**config.mk**
```make
export PLATFORM = ihp-sg13g2
export DESIGN_NAME = spi_arbiter
export DESIGN_NICKNAME = d
export VERILOG_FILES = /design/src/rtl/spi_arbiter.sv
export SDC_FILE = /design/constraint.sdc
export NUM_CORES = 1
export LEC_CHECK = 0
export BUFFER_PORTS_ARGS = -buffer_cell sg13g2_buf_2
export CAP_MARGIN = 5
export CORE_UTILIZATION = 31
export CTS_CLUSTER_SIZE = 8
export DETAILED_ROUTE_END_ITERATION = 10
export PLACE_DENSITY = 0.62
export SLEW_MARGIN = 20
export SYNTH_ARGS = -nofsm -noshare
export SYNTH_HDL_FRONTEND = slang
export SYNTH_SLANG_ARGS = --single-unit
```
**constraint.sdc**
```tcl
create_clock -name clk -period 2.3 [get_ports clk]
set_clock_uncertainty 0.2 [all_clocks]
set_input_delay 0.345 -clock clk [delete_from_list [all_inputs] [get_ports clk]]
set_output_delay 0.345 -clock clk [all_outputs]
set_load 0.01 [all_outputs]
```
**src/rtl/spi_arbiter.sv**
```systemverilog
// Two-requester arbiter in front of a single SPI master: grants one requester at a time (round-robin on ties),
// issues its command, tracks the selected chip-select through the transfer, and returns read bytes and completion.
module spi_arbiter #(
    parameter int START_TIMEOUT = 4,
    parameter int GUARD_CYCLES  = 20
) (
    input  logic        clk,
    input  logic        rst,
    input  logic        req_0,
    input  logic        req_1,
    input  logic [14:0] cmd_0,
    input  logic [14:0] cmd_1,
    input  logic        csel_0,
    input  logic        csel_1,
    output logic        gnt_0,
    output logic        gnt_1,
    output logic        done_0,
    output logic        done_1,
    output logic        err_0,
    output logic        err_1,
    output logic [7:0]  rd_data,
    output logic        rd_valid_0,
    output logic        rd_valid_1,
    output logic [14:0] spi_data_in,
    output logic        spi_data_in_valid,
    output logic        spi_cs_sel,
    input  logic        spi_cs0,
    input  logic        spi_cs1,
    input  logic [7:0]  spi_data_out,
    input  logic        spi_data_out_valid
);

    localparam int TW = (START_TIMEOUT > 1) ? $clog2(START_TIMEOUT + 1) : 1;
    localparam int GW = (GUARD_CYCLES > 1) ? $clog2(GUARD_CYCLES + 1) : 1;
    localparam logic [TW-1:0] TO_LAST = TW'(START_TIMEOUT - 1);
    localparam logic [GW-1:0] GD_LAST = GW'(GUARD_CYCLES - 1);

    typedef enum logic [2:0] {
        S_IDLE,
        S_ISSUE,
        S_START,
        S_BUSY,
        S_DRAIN,
        S_DONE
    } state_t;

    state_t         r_state;
    logic           r_owner;
    logic           r_ptr;       // last requester served; reset to 1 so requester 0 wins the first tie
    logic [TW-1:0]  r_timer;
    logic [GW-1:0]  r_guard;
    logic [1:0]     r_gnt;
    logic [1:0]     r_done;
    logic [1:0]     r_err;
    logic [1:0]     r_rd_valid;
    logic [7:0]     r_rd_data;
    logic [14:0]    r_data_in;
    logic           r_data_in_valid;
    logic           r_cs_sel;

    logic           w_any_req;
    logic           w_pick;
    logic [14:0]    w_cmd;
    logic           w_csel;
    logic           w_sel_cs;
    logic           w_capture;
    logic [1:0]     w_owner_oh;

    assign w_any_req  = req_0 | req_1;
    assign w_pick     = (req_0 & req_1) ? ~r_ptr : req_1;
    assign w_cmd      = w_pick ? cmd_1 : cmd_0;
    assign w_csel     = w_pick ? csel_1 : csel_0;
    assign w_sel_cs   = r_cs_sel ? spi_cs1 : spi_cs0;
    assign w_owner_oh = r_owner ? 2'b10 : 2'b01;
    assign w_capture  = spi_data_out_valid &&
                        (r_state == S_START || r_state == S_BUSY || r_state == S_DRAIN);

    always_ff @(posedge clk) begin
        if (rst) begin
            r_state         <= S_IDLE;
            r_owner         <= 1'b0;
            r_ptr           <= 1'b1;
            r_timer         <= '0;
            r_guard         <= '0;
            r_gnt           <= 2'b00;
            r_done          <= 2'b00;
            r_err           <= 2'b00;
            r_rd_valid      <= 2'b00;
            r_rd_data       <= 8'h00;
            r_data_in       <= 15'h0000;
            r_data_in_valid <= 1'b0;
            r_cs_sel        <= 1'b0;
        end else begin
            r_rd_valid <= 2'b00;
            if (w_capture) begin
                r_rd_data  <= spi_data_out;
                r_rd_valid <= w_owner_oh;
            end

            case (r_state)
                S_IDLE: begin
                    if (w_any_req) begin
                        r_owner         <= w_pick;
                        r_gnt           <= w_pick ? 2'b10 : 2'b01;
                        r_data_in       <= w_cmd;
                        r_data_in_valid <= 1'b1;
                        r_cs_sel        <= w_csel;
                        r_state         <= S_ISSUE;
                    end
                end
                S_ISSUE: begin
                    r_data_in_valid <= 1'b0;
                    r_timer         <= '0;
                    r_state         <= S_START;
                end
                S_START: begin
                    if (!w_sel_cs) begin
                        r_state <= S_BUSY;
                    end else if (r_timer == TO_LAST) begin
                        r_done  <= w_owner_oh;
                        r_err   <= w_owner_oh;
                        r_state <= S_DONE;
                    end else begin
                        r_timer <= r_timer + TW'(1);
                    end
                end
                S_BUSY: begin
                    if (w_sel_cs) begin
                        r_guard <= '0;
                        r_state <= S_DRAIN;
                    end
                end
                // CS activity is deliberately ignored here: the master's tail may still toggle it.
                S_DRAIN: begin
                    if (r_guard == GD_LAST) begin
                        r_done  <= w_owner_oh;
                        r_state <= S_DONE;
                    end else begin
                        r_guard <= r_guard + GW'(1);
                    end
                end
                S_DONE: begin
                    r_done  <= 2'b00;
                    r_err   <= 2'b00;
                    r_gnt   <= 2'b00;
                    r_ptr   <= r_owner;
                    r_state <= S_IDLE;
                end
                default: r_state <= S_IDLE;
            endcase
        end
    end

    assign gnt_0             = r_gnt[0];
    assign gnt_1             = r_gnt[1];
    assign done_0            = r_done[0];
    assign done_1            = r_done[1];
    assign err_0             = r_err[0];
    assign err_1             = r_err[1];
    assign rd_valid_0        = r_rd_valid[0];
    assign rd_valid_1        = r_rd_valid[1];
    assign rd_data           = r_rd_data;
    assign spi_data_in       = r_data_in;
    assign spi_data_in_valid = r_data_in_valid;
    assign spi_cs_sel        = r_cs_sel;

endmodule

```
**ihp-sg13g2_excerpts/config.mk**
```make
# From ihp-sg13g2/config.mk (excerpt)
# The design's config.mk overrides what is set with ?=.
export DONT_USE_CELLS += \
sg13g2_lgcp_1 \
sg13g2_sighold \
sg13g2_slgcp_1 \
sg13g2_dfrbp_2
export CORE_MARGIN ?= 17.5
export PLACE_DENSITY ?= 0.65
export MIN_ROUTING_LAYER    ?= Metal2
export MAX_ROUTING_LAYER    ?= Metal5
```
**ihp-sg13g2_excerpts/tech.lef**
```lef
# From ihp-sg13g2/lef/sg13g2_tech.lef (excerpt)
LAYER Metal2
  TYPE ROUTING ;
  DIRECTION VERTICAL ;
  PITCH 0.48 ;
  WIDTH 0.20 ;
END Metal2
LAYER Metal3
  TYPE ROUTING ;
  DIRECTION HORIZONTAL ;
  PITCH 0.42 ;
  WIDTH 0.20 ;
END Metal3
LAYER Metal4
  TYPE ROUTING ;
  DIRECTION VERTICAL ;
  PITCH 0.48 ;
  WIDTH 0.20 ;
END Metal4
LAYER Metal5
  TYPE ROUTING ;
  DIRECTION HORIZONTAL ;
  PITCH 0.42 ;
  WIDTH 0.20 ;
END Metal5
# From ihp-sg13g2/lef/sg13g2_stdcell.lef (excerpt)
SITE CoreSite
  CLASS CORE ;
  SIZE 0.48 BY 3.78 ;
END CoreSite
```
**ihp-sg13g2_excerpts/setRC.tcl**
```tcl
# From ihp-sg13g2/setRC.tcl (excerpt)
# Resistance in kohm and capacitance in pF, per um of wire. Final timing uses extracted values instead.
set_layer_rc -layer Metal2 -resistance 2.53519E-03 -capacitance 1.69121E-04
set_layer_rc -layer Metal3 -resistance 1.54329E-03 -capacitance 1.82832E-04
set_layer_rc -layer Metal4 -resistance 6.31424E-04 -capacitance 1.66454E-04
set_layer_rc -layer Metal5 -resistance 6.84051E-04 -capacitance 8.57431E-05
set_wire_rc -signal -resistance 2.07259E-03 -capacitance 1.73072E-04
set_wire_rc -clock -resistance 2.48603E-03 -capacitance 1.44812E-04
```
**ihp-sg13g2_excerpts/cells.lib**
```liberty
/* Excerpt of the cell library that the flow read, with its values unchanged. It holds, for a
   selection of cell families, the type with the most total area after synthesis of the first run.
   Some cells of the worst setup path after layout of the first run are included. Some of that
   path's arcs have their delay table, with only the index points near the path's slews and loads.
   The other tables are samples, cut to their first index points. Everything else is left out. */
/* ihp-sg13g2/lib/sg13g2_stdcell_typ_1p20V_25C.lib */
library (sg13g2_stdcell_typ_1p20V_25C) {
  delay_model : table_lookup;
  capacitive_load_unit (1,pf);
  leakage_power_unit : "1pW";
  time_unit : "1ns";
  voltage_unit : "1V";
  input_threshold_pct_fall : 50;
  input_threshold_pct_rise : 50;
  nom_temperature : 25;
  nom_voltage : 1.2;
  output_threshold_pct_fall : 50;
  output_threshold_pct_rise : 50;
  slew_lower_threshold_pct_fall : 20;
  slew_lower_threshold_pct_rise : 20;
  slew_upper_threshold_pct_fall : 80;
  slew_upper_threshold_pct_rise : 80;
  operating_conditions (sg13g2_stdcell_typ_1p20V_25C) {
    process : 1;
    temperature : 25;
    voltage : 1.2;
  }
  lu_table_template (TIMING_DELAY_7x7ds1) {
    variable_1 : input_net_transition;
    variable_2 : total_output_net_capacitance;
  }
  power_lut_template (passive_POWER_7x1ds1) {
    variable_1 : input_transition_time;
  }
  cell (sg13g2_a21oi_1) {
    area : 9.072;
    cell_leakage_power : 114.477;
    pin (Y) {
      direction : "output";
      function : "!((A1*A2)+B1)";
    }
    pin (A1) {
      direction : "input";
      capacitance : 0.00301392;
      rise_capacitance : 0.00298592;
      fall_capacitance : 0.00304192;
    }
    pin (A2) {
      direction : "input";
      capacitance : 0.00304949;
      rise_capacitance : 0.00309582;
      fall_capacitance : 0.00300316;
    }
    pin (B1) {
      direction : "input";
      capacitance : 0.00287829;
      rise_capacitance : 0.0029488;
      fall_capacitance : 0.00280779;
    }
  }
  cell (sg13g2_buf_1) {
    area : 7.2576;
    pin (X) {
      direction : "output";
      function : "A";
      timing () {
        related_pin : "A";
        timing_sense : positive_unate;
        timing_type : combinational;
        cell_fall (TIMING_DELAY_7x7ds1) {
          index_1 ("0.3294, 0.6408");
          index_2 ("0.0234, 0.039");
          values ( \
            "0.194589, 0.229552", \
            "0.237272, 0.27227" \
          );
        }
      }
    }
    pin (A) {
      direction : "input";
      capacitance : 0.00226339;
      rise_capacitance : 0.00229273;
      fall_capacitance : 0.00223405;
    }
  }
  cell (sg13g2_dfrbpq_1) {
    area : 48.9888;
    cell_leakage_power : 510.516;
    pin (Q) {
      direction : "output";
      function : "IQ";
      timing () {
        related_pin : "CLK";
        timing_sense : non_unate;
        timing_type : rising_edge;
        cell_fall (TIMING_DELAY_7x7ds1) {
          index_1 ("0.0186, 0.0966, 0.174");
          index_2 ("0.039, 0.0648");
          values ( \
            "0.243731, 0.300859", \
            "0.281603, 0.338701", \
            "0.306819, 0.363899" \
          );
        }
      }
    }
    pin (CLK) {
      direction : "input";
      capacitance : 0.00276968;
      rise_capacitance : 0.00296935;
      fall_capacitance : 0.00253673;
      internal_power () {
        rise_power (passive_POWER_7x1ds1) {
          index_1 ("0.0186, 0.0966");
          values ( \
            "0.0110468, 0.0106605" \
          );
        }
      }
    }
    pin (D) {
      direction : "input";
      capacitance : 0.00141962;
      rise_capacitance : 0.00140953;
      fall_capacitance : 0.00142972;
    }
    pin (RESET_B) {
      direction : "input";
      capacitance : 0.00508666;
      rise_capacitance : 0.00509659;
      fall_capacitance : 0.00507838;
    }
    ff (IQ,IQN) {
      clear : "RESET_B'";
      clocked_on : "CLK";
      next_state : "D";
    }
  }
  cell (sg13g2_inv_1) {
    area : 5.4432;
    pin (Y) {
      direction : "output";
      function : "!(A)";
      timing () {
        related_pin : "A";
        timing_sense : negative_unate;
        timing_type : combinational;
        cell_rise (TIMING_DELAY_7x7ds1) {
          index_1 ("0.0966, 0.174, 0.3294");
          index_2 ("0.001, 0.0234, 0.039");
          values ( \
            "0.0398334, 0.127379, 0.172342", \
            "0.0494593, 0.16103, 0.211237", \
            "0.06145, 0.213087, 0.276414" \
          );
        }
      }
    }
    pin (A) {
      direction : "input";
      capacitance : 0.00286745;
      rise_capacitance : 0.0029192;
      fall_capacitance : 0.00281571;
    }
  }
  cell (sg13g2_nand3_1) {
    area : 9.072;
    pin (Y) {
      direction : "output";
      function : "!(A*B*C)";
      timing () {
        related_pin : "A";
        timing_sense : negative_unate;
        timing_type : combinational;
        cell_fall (TIMING_DELAY_7x7ds1) {
          index_1 ("0.0966, 0.174");
          index_2 ("0.039, 0.0648");
          values ( \
            "0.310674, 0.464647", \
            "0.347774, 0.502035" \
          );
        }
      }
    }
    pin (A) {
      direction : "input";
      capacitance : 0.00287977;
      rise_capacitance : 0.00291574;
      fall_capacitance : 0.0028438;
    }
    pin (B) {
      direction : "input";
      capacitance : 0.00300949;
      rise_capacitance : 0.00311491;
      fall_capacitance : 0.00290407;
    }
    pin (C) {
      direction : "input";
      capacitance : 0.00297917;
      rise_capacitance : 0.00310025;
      fall_capacitance : 0.00285809;
    }
  }
  cell (sg13g2_nor3_1) {
    area : 9.072;
    cell_leakage_power : 95.0841;
    pin (Y) {
      direction : "output";
      function : "!(A+B+C)";
      timing () {
        related_pin : "A";
        timing_sense : negative_unate;
        timing_type : combinational;
        cell_rise (TIMING_DELAY_7x7ds1) {
          index_1 ("0.0186, 0.0966");
          index_2 ("0.001, 0.0234");
          values ( \
            "0.0767666, 0.275602", \
            "0.10234, 0.302984" \
          );
        }
      }
    }
    pin (A) {
      direction : "input";
      capacitance : 0.00301098;
      rise_capacitance : 0.00297013;
      fall_capacitance : 0.00305182;
    }
    pin (B) {
      direction : "input";
      capacitance : 0.00302226;
      rise_capacitance : 0.00301265;
      fall_capacitance : 0.00303188;
    }
    pin (C) {
      direction : "input";
      capacitance : 0.00289876;
      rise_capacitance : 0.00297618;
      fall_capacitance : 0.00282134;
    }
  }
}
```
# Cells and area after synthesis of the first run, for the excerpt's cell types
[synth_cells_by_type] lib_cell="dfrbpq_1" n=46 total_area_um2=2253.5
[synth_cells_by_type] lib_cell="a21oi_1" n=39 total_area_um2=353.8
[synth_cells_by_type] lib_cell="nor3_1" n=39 total_area_um2=353.8
[synth_cells_by_type] lib_cell="nand3_1" n=17 total_area_um2=154.2
[synth_cells_by_type] lib_cell="inv_1" n=25 total_area_um2=136.1
[synth_cells_by_type] lib_cell="buf_1" n=12 total_area_um2=87.1
[synth_cells_by_type] lib_cell="other types (22)" n=118 total_area_um2=1233.7
[synth_cells_by_type] lib_cell="all cells" n=296 total_area_um2=4572.2

# Worst setup path after layout of the first run, arc by arc
# Loads are pin plus wire capacitance. Wire resistance can move a delay away from a plain table lookup.
[layout_launch] path_type="reg2reg" launch_clock_arrival_ns=0.2310
[layout_arcs] lib_cell="dfrbpq_1" arc="CLK->Q" edges="rise->fall" input_wire_delay_ns=0.0000 input_transition_ns=0.0489 fanout=8 load_pF=0.0440 arc_delay_ns=0.2687 out_arrival_ns=0.4998
[layout_arcs] lib_cell="inv_1" arc="A->Y" edges="fall->rise" input_wire_delay_ns=0.0003 input_transition_ns=0.1396 fanout=6 load_pF=0.0233 arc_delay_ns=0.1456 out_arrival_ns=0.6457
[layout_arcs] lib_cell="buf_1" arc="A->X" edges="rise->rise" input_wire_delay_ns=0.0001 input_transition_ns=0.1173 fanout=7 load_pF=0.0328 arc_delay_ns=0.1810 out_arrival_ns=0.8268
[layout_arcs] lib_cell="nand3_1" arc="A->Y" edges="rise->fall" input_wire_delay_ns=0.0006 input_transition_ns=0.1396 fanout=8 load_pF=0.0394 arc_delay_ns=0.3330 out_arrival_ns=1.1604
[layout_arcs] lib_cell="buf_1" arc="A->X" edges="fall->fall" input_wire_delay_ns=0.0003 input_transition_ns=0.3394 fanout=5 load_pF=0.0246 arc_delay_ns=0.1983 out_arrival_ns=1.3591
[layout_arcs] lib_cell="nor3_1" arc="A->Y" edges="fall->rise" input_wire_delay_ns=0.0005 input_transition_ns=0.0859 fanout=1 load_pF=0.0069 arc_delay_ns=0.1517 out_arrival_ns=1.5113
[layout_arcs] lib_cell="nor3_1" arc="C->Y" edges="rise->fall" input_wire_delay_ns=0.0001 input_transition_ns=0.1261 fanout=1 load_pF=0.0021 arc_delay_ns=0.0560 out_arrival_ns=1.5674
[layout_path_end] arrival_time_ns=1.5674 t_required_ns=2.2125 path_slack_ns=0.6451

==> results of run 1 <==
==> state kept, by name, indices dropped and copies added (netlist names) <==
name / count
r_done: 2
r_err: 2
r_gnt: 2
r_guard: 5
r_owner: 1
r_ptr: 1
r_rd_valid: 2
r_state: 3
r_timer: 3
rd_data: 8
spi_cs_sel: 1
spi_data_in: 15
spi_data_in_valid: 1
==> synth_stat cells, drive strengths merged <==
library cell  instances
nand3                17
buf                  22
inv                  25
mux2                  4
tiehi                 1
or2                   4
nor2b                 7
and3                 19
nor4                  1
a21oi                39
or3                   2
dfrbpq               46
nand4                 4
nor3                 39
a22oi                 2
a21o                  2
nor2                 22
a221oi                5
nand2                13
o21ai                14
nand3b                3
nand2b                5
==> cell type report <==
cell class                      count  area (µm²)
Multi-Input combinational cell    202        1960
Inverter                           25         136
Clock buffer                        9         131
Sequential cell                    46        2250
Clock inverter                      2        10.9
Fill cell                         938        8460
Timing Repair Buffer              103         894
Tie cell                           46         334
==> per-layer routing <==
| layer | GRT usage (%) | wire, µm |
|---|---|---|
| Metal5 | 0 | 0 |
| Metal4 | 0.187 | 326 |
| Metal3 | 8.04 | 4030 |
| Metal2 | 15.8 | 5760 |
==> how the worst max path moves through the flow <==
stage / to / slack [ns]
final: spi_data_in[13] / 0.65
after global routing: spi_data_in[7] / 0.49
after CTS: spi_data_in[5] / 0.66
after detailed placement: spi_data_in[7] / 0.65
after global placement: spi_data_in[7] / 0.69
after floorplan: r_done[0] / 0.95
==> worst max-delay path, delay by kind of cell (launching register included) <==
| family | cells | cell delay (ns) |
|---|---|---|
| simple gates | 3 | 0.54 |
| buf+inv | 3 | 0.53 |
| flops | 1 | 0.27 |
==> per-stage QoR <==
step	util (%)	cell area, µm²
after CTS	40.3	5720
after global placement	39.3	5570
after global routing	40.3	5720
final	40.3	5720
after floorplan	-	4900
after detailed placement	39.3	5570
==> power groups by stage <==
stage	registers, mW	logic [mW]	clock network, mW
finish	1.21	0.303	0.327
global route	1.21	0.344	0.369
CTS	1.21	0.305	0.340
detailed placement	1.22	0.303	0
global placement	1.22	0.302	0
floorplan	1.22	0.193	0
==> cells by family (layout without fill, tap and decap cells) <==
kind of cell / after synthesis / after routing
buffers and inverters: 47 / 139
AND/OR/NAND/NOR: 136 / 136
other: 1 / 46
flip-flops: 46 / 46
AO/OA/AOI/OAI: 62 / 62
multiplexers: 4 / 4
==> flow_summary_export.csv, run 1 <==
group,metric,value,unit
run_status,status,"finished, final reports clean",
cells_and_area,nNetsFinal,480,
logic_synthesis,synth_simple_gate_area_share,28.0,%
worst_setup_path,end_kind,"flip-flop",
sta,layout_min_cycle_time,1.65,ns
logic_synthesis,ys_seq_elements,46,
worst_setup_path,critical_path.max_stage_delay,0.33,ns
sta,setup_tns,0,ns
placed_design,dp_cells,422,
floorplan,taps,0,
worst_setup_path,cp_data_required_time,2.21,ns
global_route,grt_pass1_vias,2436,
pwr,switching_share,21.0,%
floorplan,initial_core_util,32.3,%
pwr,p_switching,385,µW
global_route,grt_usage,5.78,%
worst_setup_path,critical_path.max_fanout,8,
sta,finalCritPeriodShare,72.0,%
worst_setup_path,regToRegSetupSlack,0.65,ns
worst_setup_path,critPathLaunchType,"flip-flop",
clock_tree,cts_buffers,9,
pwr,total_power,1.84,mW
logic_synthesis,yosysSeqAreaShare,49.3,%
route,vias,2363,
clock_tree,ctsHtreeMaxLevel,3,
floorplan,io_pins,80,
global_route,grt_max_degree,9,
cells_and_area,final_cell_mix,"buf_2 (81), dfrbpq_1 (46), tiehi (46), a21oi_1 (39), nor3_1 (39)",
sta,tightest_slew,0.380,ns
cells_and_area,drive_gt1_share,21.9,%
route,drt_iter0_markers,146,
sta,fmax,604,MHz
global_route,grt_pass1_wl,15.9,mm
cells_and_area,stdcell_count,433,
global_route,antenna_found_initial,0,
pwr,p_seq_share,65.7,%
global_route,overflow,0,
cells_and_area,area_growth,25.0,%
pwr,pwr-share-comb,16.5,%
clock_tree,insertion_delay,0.23,ns
pwr,powerDensity,321,mW/mm²
pwr,clockPowerShare,17.8,%
hold_path,hp-class,"input pin to flip-flop",
logic_synthesis,syn_area_per_cell,15.4,µm²
floorplan,die_x,156,µm
placed_design,hpwlAfterDp,8.23,mm
sta,slew_violations,0,
logic_synthesis,synth.area.top_cells,"dfrbpq_1 (49%), a21oi_1 (7.7%), nor3_1 (7.7%)",
clock_tree,cts_tree,"done",
floorplan,num_rows,31,
hold_path,hold_path_end,"rd_data[4]",
hold_path,worstHoldStart,"spi_data_out[4]",
pwr,cellLeakagePower,542,nW
sta,slew_headroom,84.8,%
logic_synthesis,yosys_warnings,1,
pwr,p_int,1.45,mW
logic_synthesis,synth_comb_area_leader,"simple AND/OR/NAND/NOR gates",
route,routed_via_density,5.46,
floorplan,die-height,156,µm
worst_setup_path,cp-startpoint,"r_state[0]",
logic_synthesis,synth_xor_area_share,0,%
clock_tree,clockRootBuffer,"buf_4",
floorplan,core-area,0.0142,mm²
logic_synthesis,muxShareOfSynthArea,1.63,%
worst_setup_path,cp_cell_sequence,"inv_1 -> buf_1 -> nand3_1 -> buf_1 -> nor3_1 -> nor3_1",
pwr,vdd_ir_drop_max,4040,µV
sta,drv_fanout,0,
floorplan,die_area,0.0245,mm²
sta,rsz0062_at_grt,"false",
placed_design,portBuffers,79,
sta,setup_ws,0.645,ns
placed_design,place_congestion,0.480,
route,totalWireLength,10.1,mm
logic_synthesis,synth.largest_area_cell,"dfrbpq_1",
cells_and_area,antennaDiodeCount,0,
route,antenna_left,0,
cells_and_area,layout_commonest_cell,"buf_2",
worst_setup_path,r2r-end,"spi_data_in[13]",
worst_setup_path,criticalPathCategory,"flip-flop to flip-flop",
placed_design,place_ws,0.653,ns
logic_synthesis,synth_compound_area_share,13.1,%
flow_run,maxCapViolCount,0,
worst_setup_path,arrival,1.57,ns
clock_tree,ctsHoldBuffers,0,
logic_synthesis,syn_area,0.00457,mm²
route,drc,0,
worst_setup_path,timing.rr.start,"r_state[0]",
sta,setup_viol,0,
hold_path,holdPathStages,3,
route,wl_per_cell,23.4,µm
clock_tree,cts_setup_buffers,0,
sta,whs,0.0897,ns
worst_setup_path,slowest_stage,"nand3_1",
worst_setup_path,r2r_cells,6,
clock_tree,clockBufferDepth,2,
logic_synthesis,netlist.area_leader.share,49.3,%
route,first_pass_iters,4,
sta,hold_violations,0,
logic_synthesis,synthCells,296,
logic_synthesis,synth_cell_types,28,
clock_tree,clock-sinks,46,
clock_tree,cts_resized,0,
clock_tree,clk_transition_reported_paths,0.05,ns
Note: power is estimated with default switching activity, not from simulation.
==> run 2: changes to the inputs <==
- clock period: 2.3 -> 1.55 ns (I/O delays scaled with it)
==> flow_summary_export.csv, run 2 (synthesis gave the netlist of run 1 again) <==
group,metric,value,unit
sta,fmax,716,MHz
pwr,pwr-share-comb,17.3,%
cells_and_area,largest_reg_flops,15,
route,vias,2390,
floorplan,initial_core_util,32.3,%
global_route,antenna_found_initial,0,
worst_setup_path,arrival,1.31,ns
cells_and_area,area_growth,28.8,%
clock_tree,cts_resized,0,
pwr,p_int,2.17,mW
cells_and_area,nNetsFinal,493,
floorplan,die_area,0.0245,mm²
route,wl_metal4,136,µm
route,wl_metal3,4.04,mm
pwr,clockPowerShare,17.2,%
sta,whs,0.0134,ns
cells_and_area,layout_commonest_cell,"buf_2",
worst_setup_path,criticalPathCategory,"flip-flop to flip-flop",
pwr,vdd_ir_drop_max,6780,µV
cells_and_area,n_fill_cell,925,
pwr,p_seq_share,65.5,%
worst_setup_path,critical_path.max_stage_delay,0.25,ns
flow_run,maxCapViolCount,0,
clock_tree,clk_transition_reported_paths,0.05,ns
sta,rsz0062_at_grt,"false",
placed_design,place_ws,0.178,ns
pwr,powerDensity,464,mW/mm²
clock_tree,clock-sinks,46,
route,totalWireLength,9.92,mm
route,routed_via_density,5.36,
pwr,cellLeakagePower,535,nW
sta,slew_violations,0,
worst_setup_path,slowest_stage,"dfrbpq_1",
sta,layout_min_cycle_time,1.40,ns
sta,tightest_slew,0.258,ns
placed_design,portBuffers,79,
placed_design,place_congestion,0.480,
worst_setup_path,r2r_cells,4,
sta,drv_fanout,0,
sta,setup_ws,0.154,ns
clock_tree,insertion_delay,0.23,ns
sta,hold_violations,0,
clock_tree,cts_buffers,9,
cells_and_area,antennaDiodeCount,0,
route,drc,0,
route,wl_per_cell,22.2,µm
route,drt_iter0_markers,95,
route,wl_metal2,5.75,mm
global_route,overflow,0,
sta,slew_headroom,89.7,%
cells_and_area,drive_gt1_share,20.9,%
worst_setup_path,end_kind,"flip-flop",
run_status,status,"finished, final reports clean",
route,antenna_left,0,
clock_tree,cts_tree,"done",
sta,finalCritPeriodShare,90.1,%
floorplan,die-height,156,µm
pwr,switching_share,20.5,%
floorplan,io_pins,80,
worst_setup_path,cp_cell_sequence,"mux2_2 -> and3_1 -> a221oi_1 -> mux2_1",
global_route,grt_pass1_vias,2429,
sta,setup_tns,0,ns
worst_setup_path,cp_data_required_time,1.46,ns
clock_tree,ctsHtreeMaxLevel,3,
placed_design,hpwlAfterDp,8.02,mm
global_route,grt_usage,5.64,%
route,first_pass_iters,4,
sta,setup_viol,0,
worst_setup_path,critical_path.max_fanout,6,
global_route,grt_pass1_wl,15.6,mm
floorplan,die_x,156,µm
cells_and_area,final_cell_mix,"buf_2 (79), dfrbpq_1 (46), tiehi (46), a21oi_1 (39), nor3_1 (39)",
worst_setup_path,critPathLaunchType,"flip-flop",
cells_and_area,post-route-util,41.5,%
clock_tree,clockRootBuffer,"buf_4",
floorplan,taps,0,
floorplan,core-area,0.0142,mm²
pwr,p_switching,560,µW
hold_path,hp-class,"input pin to flip-flop",
floorplan,num_rows,31,
global_route,grt_max_degree,9,
hold_path,holdPathStages,3,
clock_tree,clockBufferDepth,2,
## run 2: cell count changes in the layout (fill, tap and decap cells not counted), sizes merged
cell,delta
dlygate4sd3,+9
buf,+4
## run 2: layout make-up
class / instances / area (µm²) / area share [%]
timing repair buffer: 116 / 1070 / 18.1
tie: 46 / 334 / 5.67
clock buffer: 9 / 131 / 2.22
clock inverter: 2 / 10.9 / 0.185
multi-input combinational: 202 / 1960 / 33.2
inverter: 25 / 136 / 2.31
sequential: 46 / 2250 / 38.3
## run 2: critical path, delay by kind of cell, from the launching register on
kind / cells / cell delay [ns]
AND/OR/NAND/NOR: 1 / 0.15
AO/OA/AOI/OAI: 1 / 0.23
multiplexers: 2 / 0.46
flip-flops: 1 / 0.25
## run 2: power by group through the flow
| stage | Clock [mW] | Sequential (mW) | Combinational [mW] |
|---|---|---|---|
| after floorplan | 0 | 1.81 | 0.286 |
| after global placement | 0 | 1.81 | 0.457 |
| after detailed placement | 0 | 1.81 | 0.461 |
| after CTS | 0.491 | 1.79 | 0.478 |
| after global routing | 0.538 | 1.80 | 0.535 |
| final | 0.468 | 1.79 | 0.473 |
## run 2: path summary, 6_finish.rpt
| kind | slack [ns] | start | to |
|---|---|---|---|
| setup / recovery | 0.15 | spi_cs_sel | r_done[0] |
| hold / removal | 0.01 | spi_data_out_valid | rd_data[7] |
| setup reg to reg | 0.15 | spi_cs_sel | r_done[0] |
| hold reg to reg | 0.09 | r_timer[2] | r_timer[2] |
## run 2: metal layers
metal / part of all wire (%) / up-vias / track usage (%)
Metal1: - / 1315 / -
Metal2: 58 / 1039 / 15.2
Metal3: 41 / 36 / 8.17
Metal4: 1.4 / 0 / 0
Metal5: 0 / - / 0
## run 2: what timing repair did
action                                 in CTS  in global routing
hold buffers                                9                  0
setup buffers                               0                  0
endpoints found under the hold margin      11                  0
## run 2: stage by stage
step,cell area (µm²),power (mW),cells
3_5_place_dp,5600,2.27,426
2_1_floorplan,4900,2.10,341
6_report,5890,2.73,446
4_1_cts,5890,2.76,446
5_1_grt,5890,2.87,446
3_3_place_gp,5600,2.27,426
==> run 3: changes to the inputs <==
- clock period: 1.55 -> 1.7 ns (I/O delays scaled with it)
==> flow_summary_export.csv, run 3 (synthesis gave the netlist of run 1 again) <==
group,metric,value,unit
run_status,status,"finished, final reports clean",
route,drc,0,
pwr,powerDensity,425,mW/mm²
cells_and_area,area_growth,28.1,%
global_route,grt_pass1_vias,2547,
sta,tightest_slew,0.295,ns
sta,layout_min_cycle_time,1.43,ns
pwr,clockPowerShare,17.5,%
clock_tree,cts_resized,0,
global_route,grt_max_degree,9,
sta,finalCritPeriodShare,84.0,%
pwr,p_seq_share,65.4,%
placed_design,place_congestion,0.479,
placed_design,portBuffers,79,
worst_setup_path,arrival,1.34,ns
sta,setup_tns,0,ns
route,first_pass_iters,4,
route,totalWireLength,10.2,mm
clock_tree,cts_buffers,9,
cells_and_area,antennaDiodeCount,0,
clock_tree,insertion_delay,0.23,ns
sta,setup_viol,0,
cells_and_area,nNetsFinal,490,
clock_tree,clock-sinks,46,
floorplan,taps,0,
clock_tree,clockBufferDepth,2,
pwr,cellLeakagePower,534,nW
clock_tree,clockRootBuffer,"buf_4",
route,vias,2417,
sta,rsz0062_at_grt,"false",
cells_and_area,final_cell_mix,"buf_2 (79), dfrbpq_1 (46), tiehi (46), a21oi_1 (39), nor3_1 (39)",
clock_tree,ctsHtreeMaxLevel,3,
sta,whs,0.0120,ns
floorplan,num_rows,31,
pwr,switching_share,20.7,%
cells_and_area,n_fill_cell,952,
floorplan,initial_core_util,32.3,%
pwr,vdd_ir_drop_max,5930,µV
flow_run,maxCapViolCount,0,
floorplan,core-area,0.0142,mm²
clock_tree,cts_setup_buffers,0,
worst_setup_path,critical_path.max_fanout,6,
cells_and_area,largest_reg_flops,15,
floorplan,die-height,156,µm
floorplan,die_x,156,µm
route,wl_per_cell,23.0,µm
floorplan,io_pins,80,
sta,drv_fanout,0,
pwr,total_power,2.49,mW
cells_and_area,layout_commonest_cell,"buf_2",
worst_setup_path,end_kind,"flip-flop",
sta,slew_violations,0,
route,routed_via_density,5.46,
global_route,grt_usage,5.90,%
worst_setup_path,criticalPathCategory,"flip-flop to flip-flop",
worst_setup_path,cp_data_required_time,1.61,ns
pwr,pwr-share-comb,17.2,%
clock_tree,clk_transition_reported_paths,0.05,ns
hold_path,hp-class,"input pin to flip-flop",
route,drt_iter0_markers,133,
global_route,overflow,0,
pwr,p_int,1.97,mW
pwr,p_switching,517,µW
clock_tree,ctsHoldBuffers,8,
sta,hold_violations,0,
worst_setup_path,critPathLaunchType,"flip-flop",
global_route,grt_pass1_wl,16.4,mm
clock_tree,cts_tree,"done",
route,antenna_left,0,
sta,fmax,700,MHz
placed_design,hpwlAfterDp,8.18,mm
sta,slew_headroom,88.2,%
cells_and_area,drive_gt1_share,21.0,%
global_route,antenna_found_initial,0,
floorplan,die_area,0.0245,mm²
[run 3: cell count changes in the layout (fill, tap and decap cells not counted), sizes merged]
cell,delta
buf,-2
dlygate4sd3,-1
[run 3: final cells by class]
type / count / area (µm²) / area share [%]
inverter: 25 / 136 / 2.32
tie: 46 / 334 / 5.70
sequential: 46 / 2250 / 38.5
clock buffer: 9 / 131 / 2.23
clock inverter: 2 / 10.9 / 0.186
timing repair buffer: 113 / 1040 / 17.7
multi-input combinational: 202 / 1960 / 33.4
[run 3: path summary, 6_finish.rpt]
kind / startpoint / end / slack, ns / cells after the start
max: r_state[1] / r_done[0] / 0.27 / 5
min: spi_data_out[6] / rd_data[6] / 0.01 / 3
max reg2reg: r_state[1] / r_done[0] / 0.27 / 5
min reg2reg: r_timer[2] / r_timer[2] / 0.10 / 2
[run 3: power groups by stage]
stage | Clock [mW] | Sequential [mW] | Combinational, mW
after detailed placement | 0 | 1.65 | 0.419
after CTS | 0.452 | 1.63 | 0.433
after global placement | 0 | 1.65 | 0.414
after floorplan | 0 | 1.65 | 0.261
after global routing | 0.491 | 1.64 | 0.489
final | 0.435 | 1.63 | 0.427
[run 3: routing by layer]
layer	share of wire [%]	wire [µm]	global-route usage, %	vias up
Metal1	-	-	-	1307
Metal2	59	5990	15.9	1068
Metal3	40	4050	8.52	42
Metal4	1.3	133	0	0
Metal5	0	0	0	-
[run 3: stage by stage]
stage,util (%),setup slack [ns],cells,area (µm²)
5_1_grt,41.3,0.154,443,5860
3_5_place_dp,39.4,0.231,424,5580
4_1_cts,41.3,0.282,443,5860
3_3_place_gp,39.4,0.288,424,5580
6_report,41.3,0.272,443,5860
2_1_floorplan,-,0.396,341,4900
[run 3: critical path, stage by stage (launching register included)]
cell and delay (ns):
dfrbpq_1 0.25, buf_1 0.15, nor2b_2 0.18, and3_1 0.22, a221oi_1 0.15, mux2_1 0.16
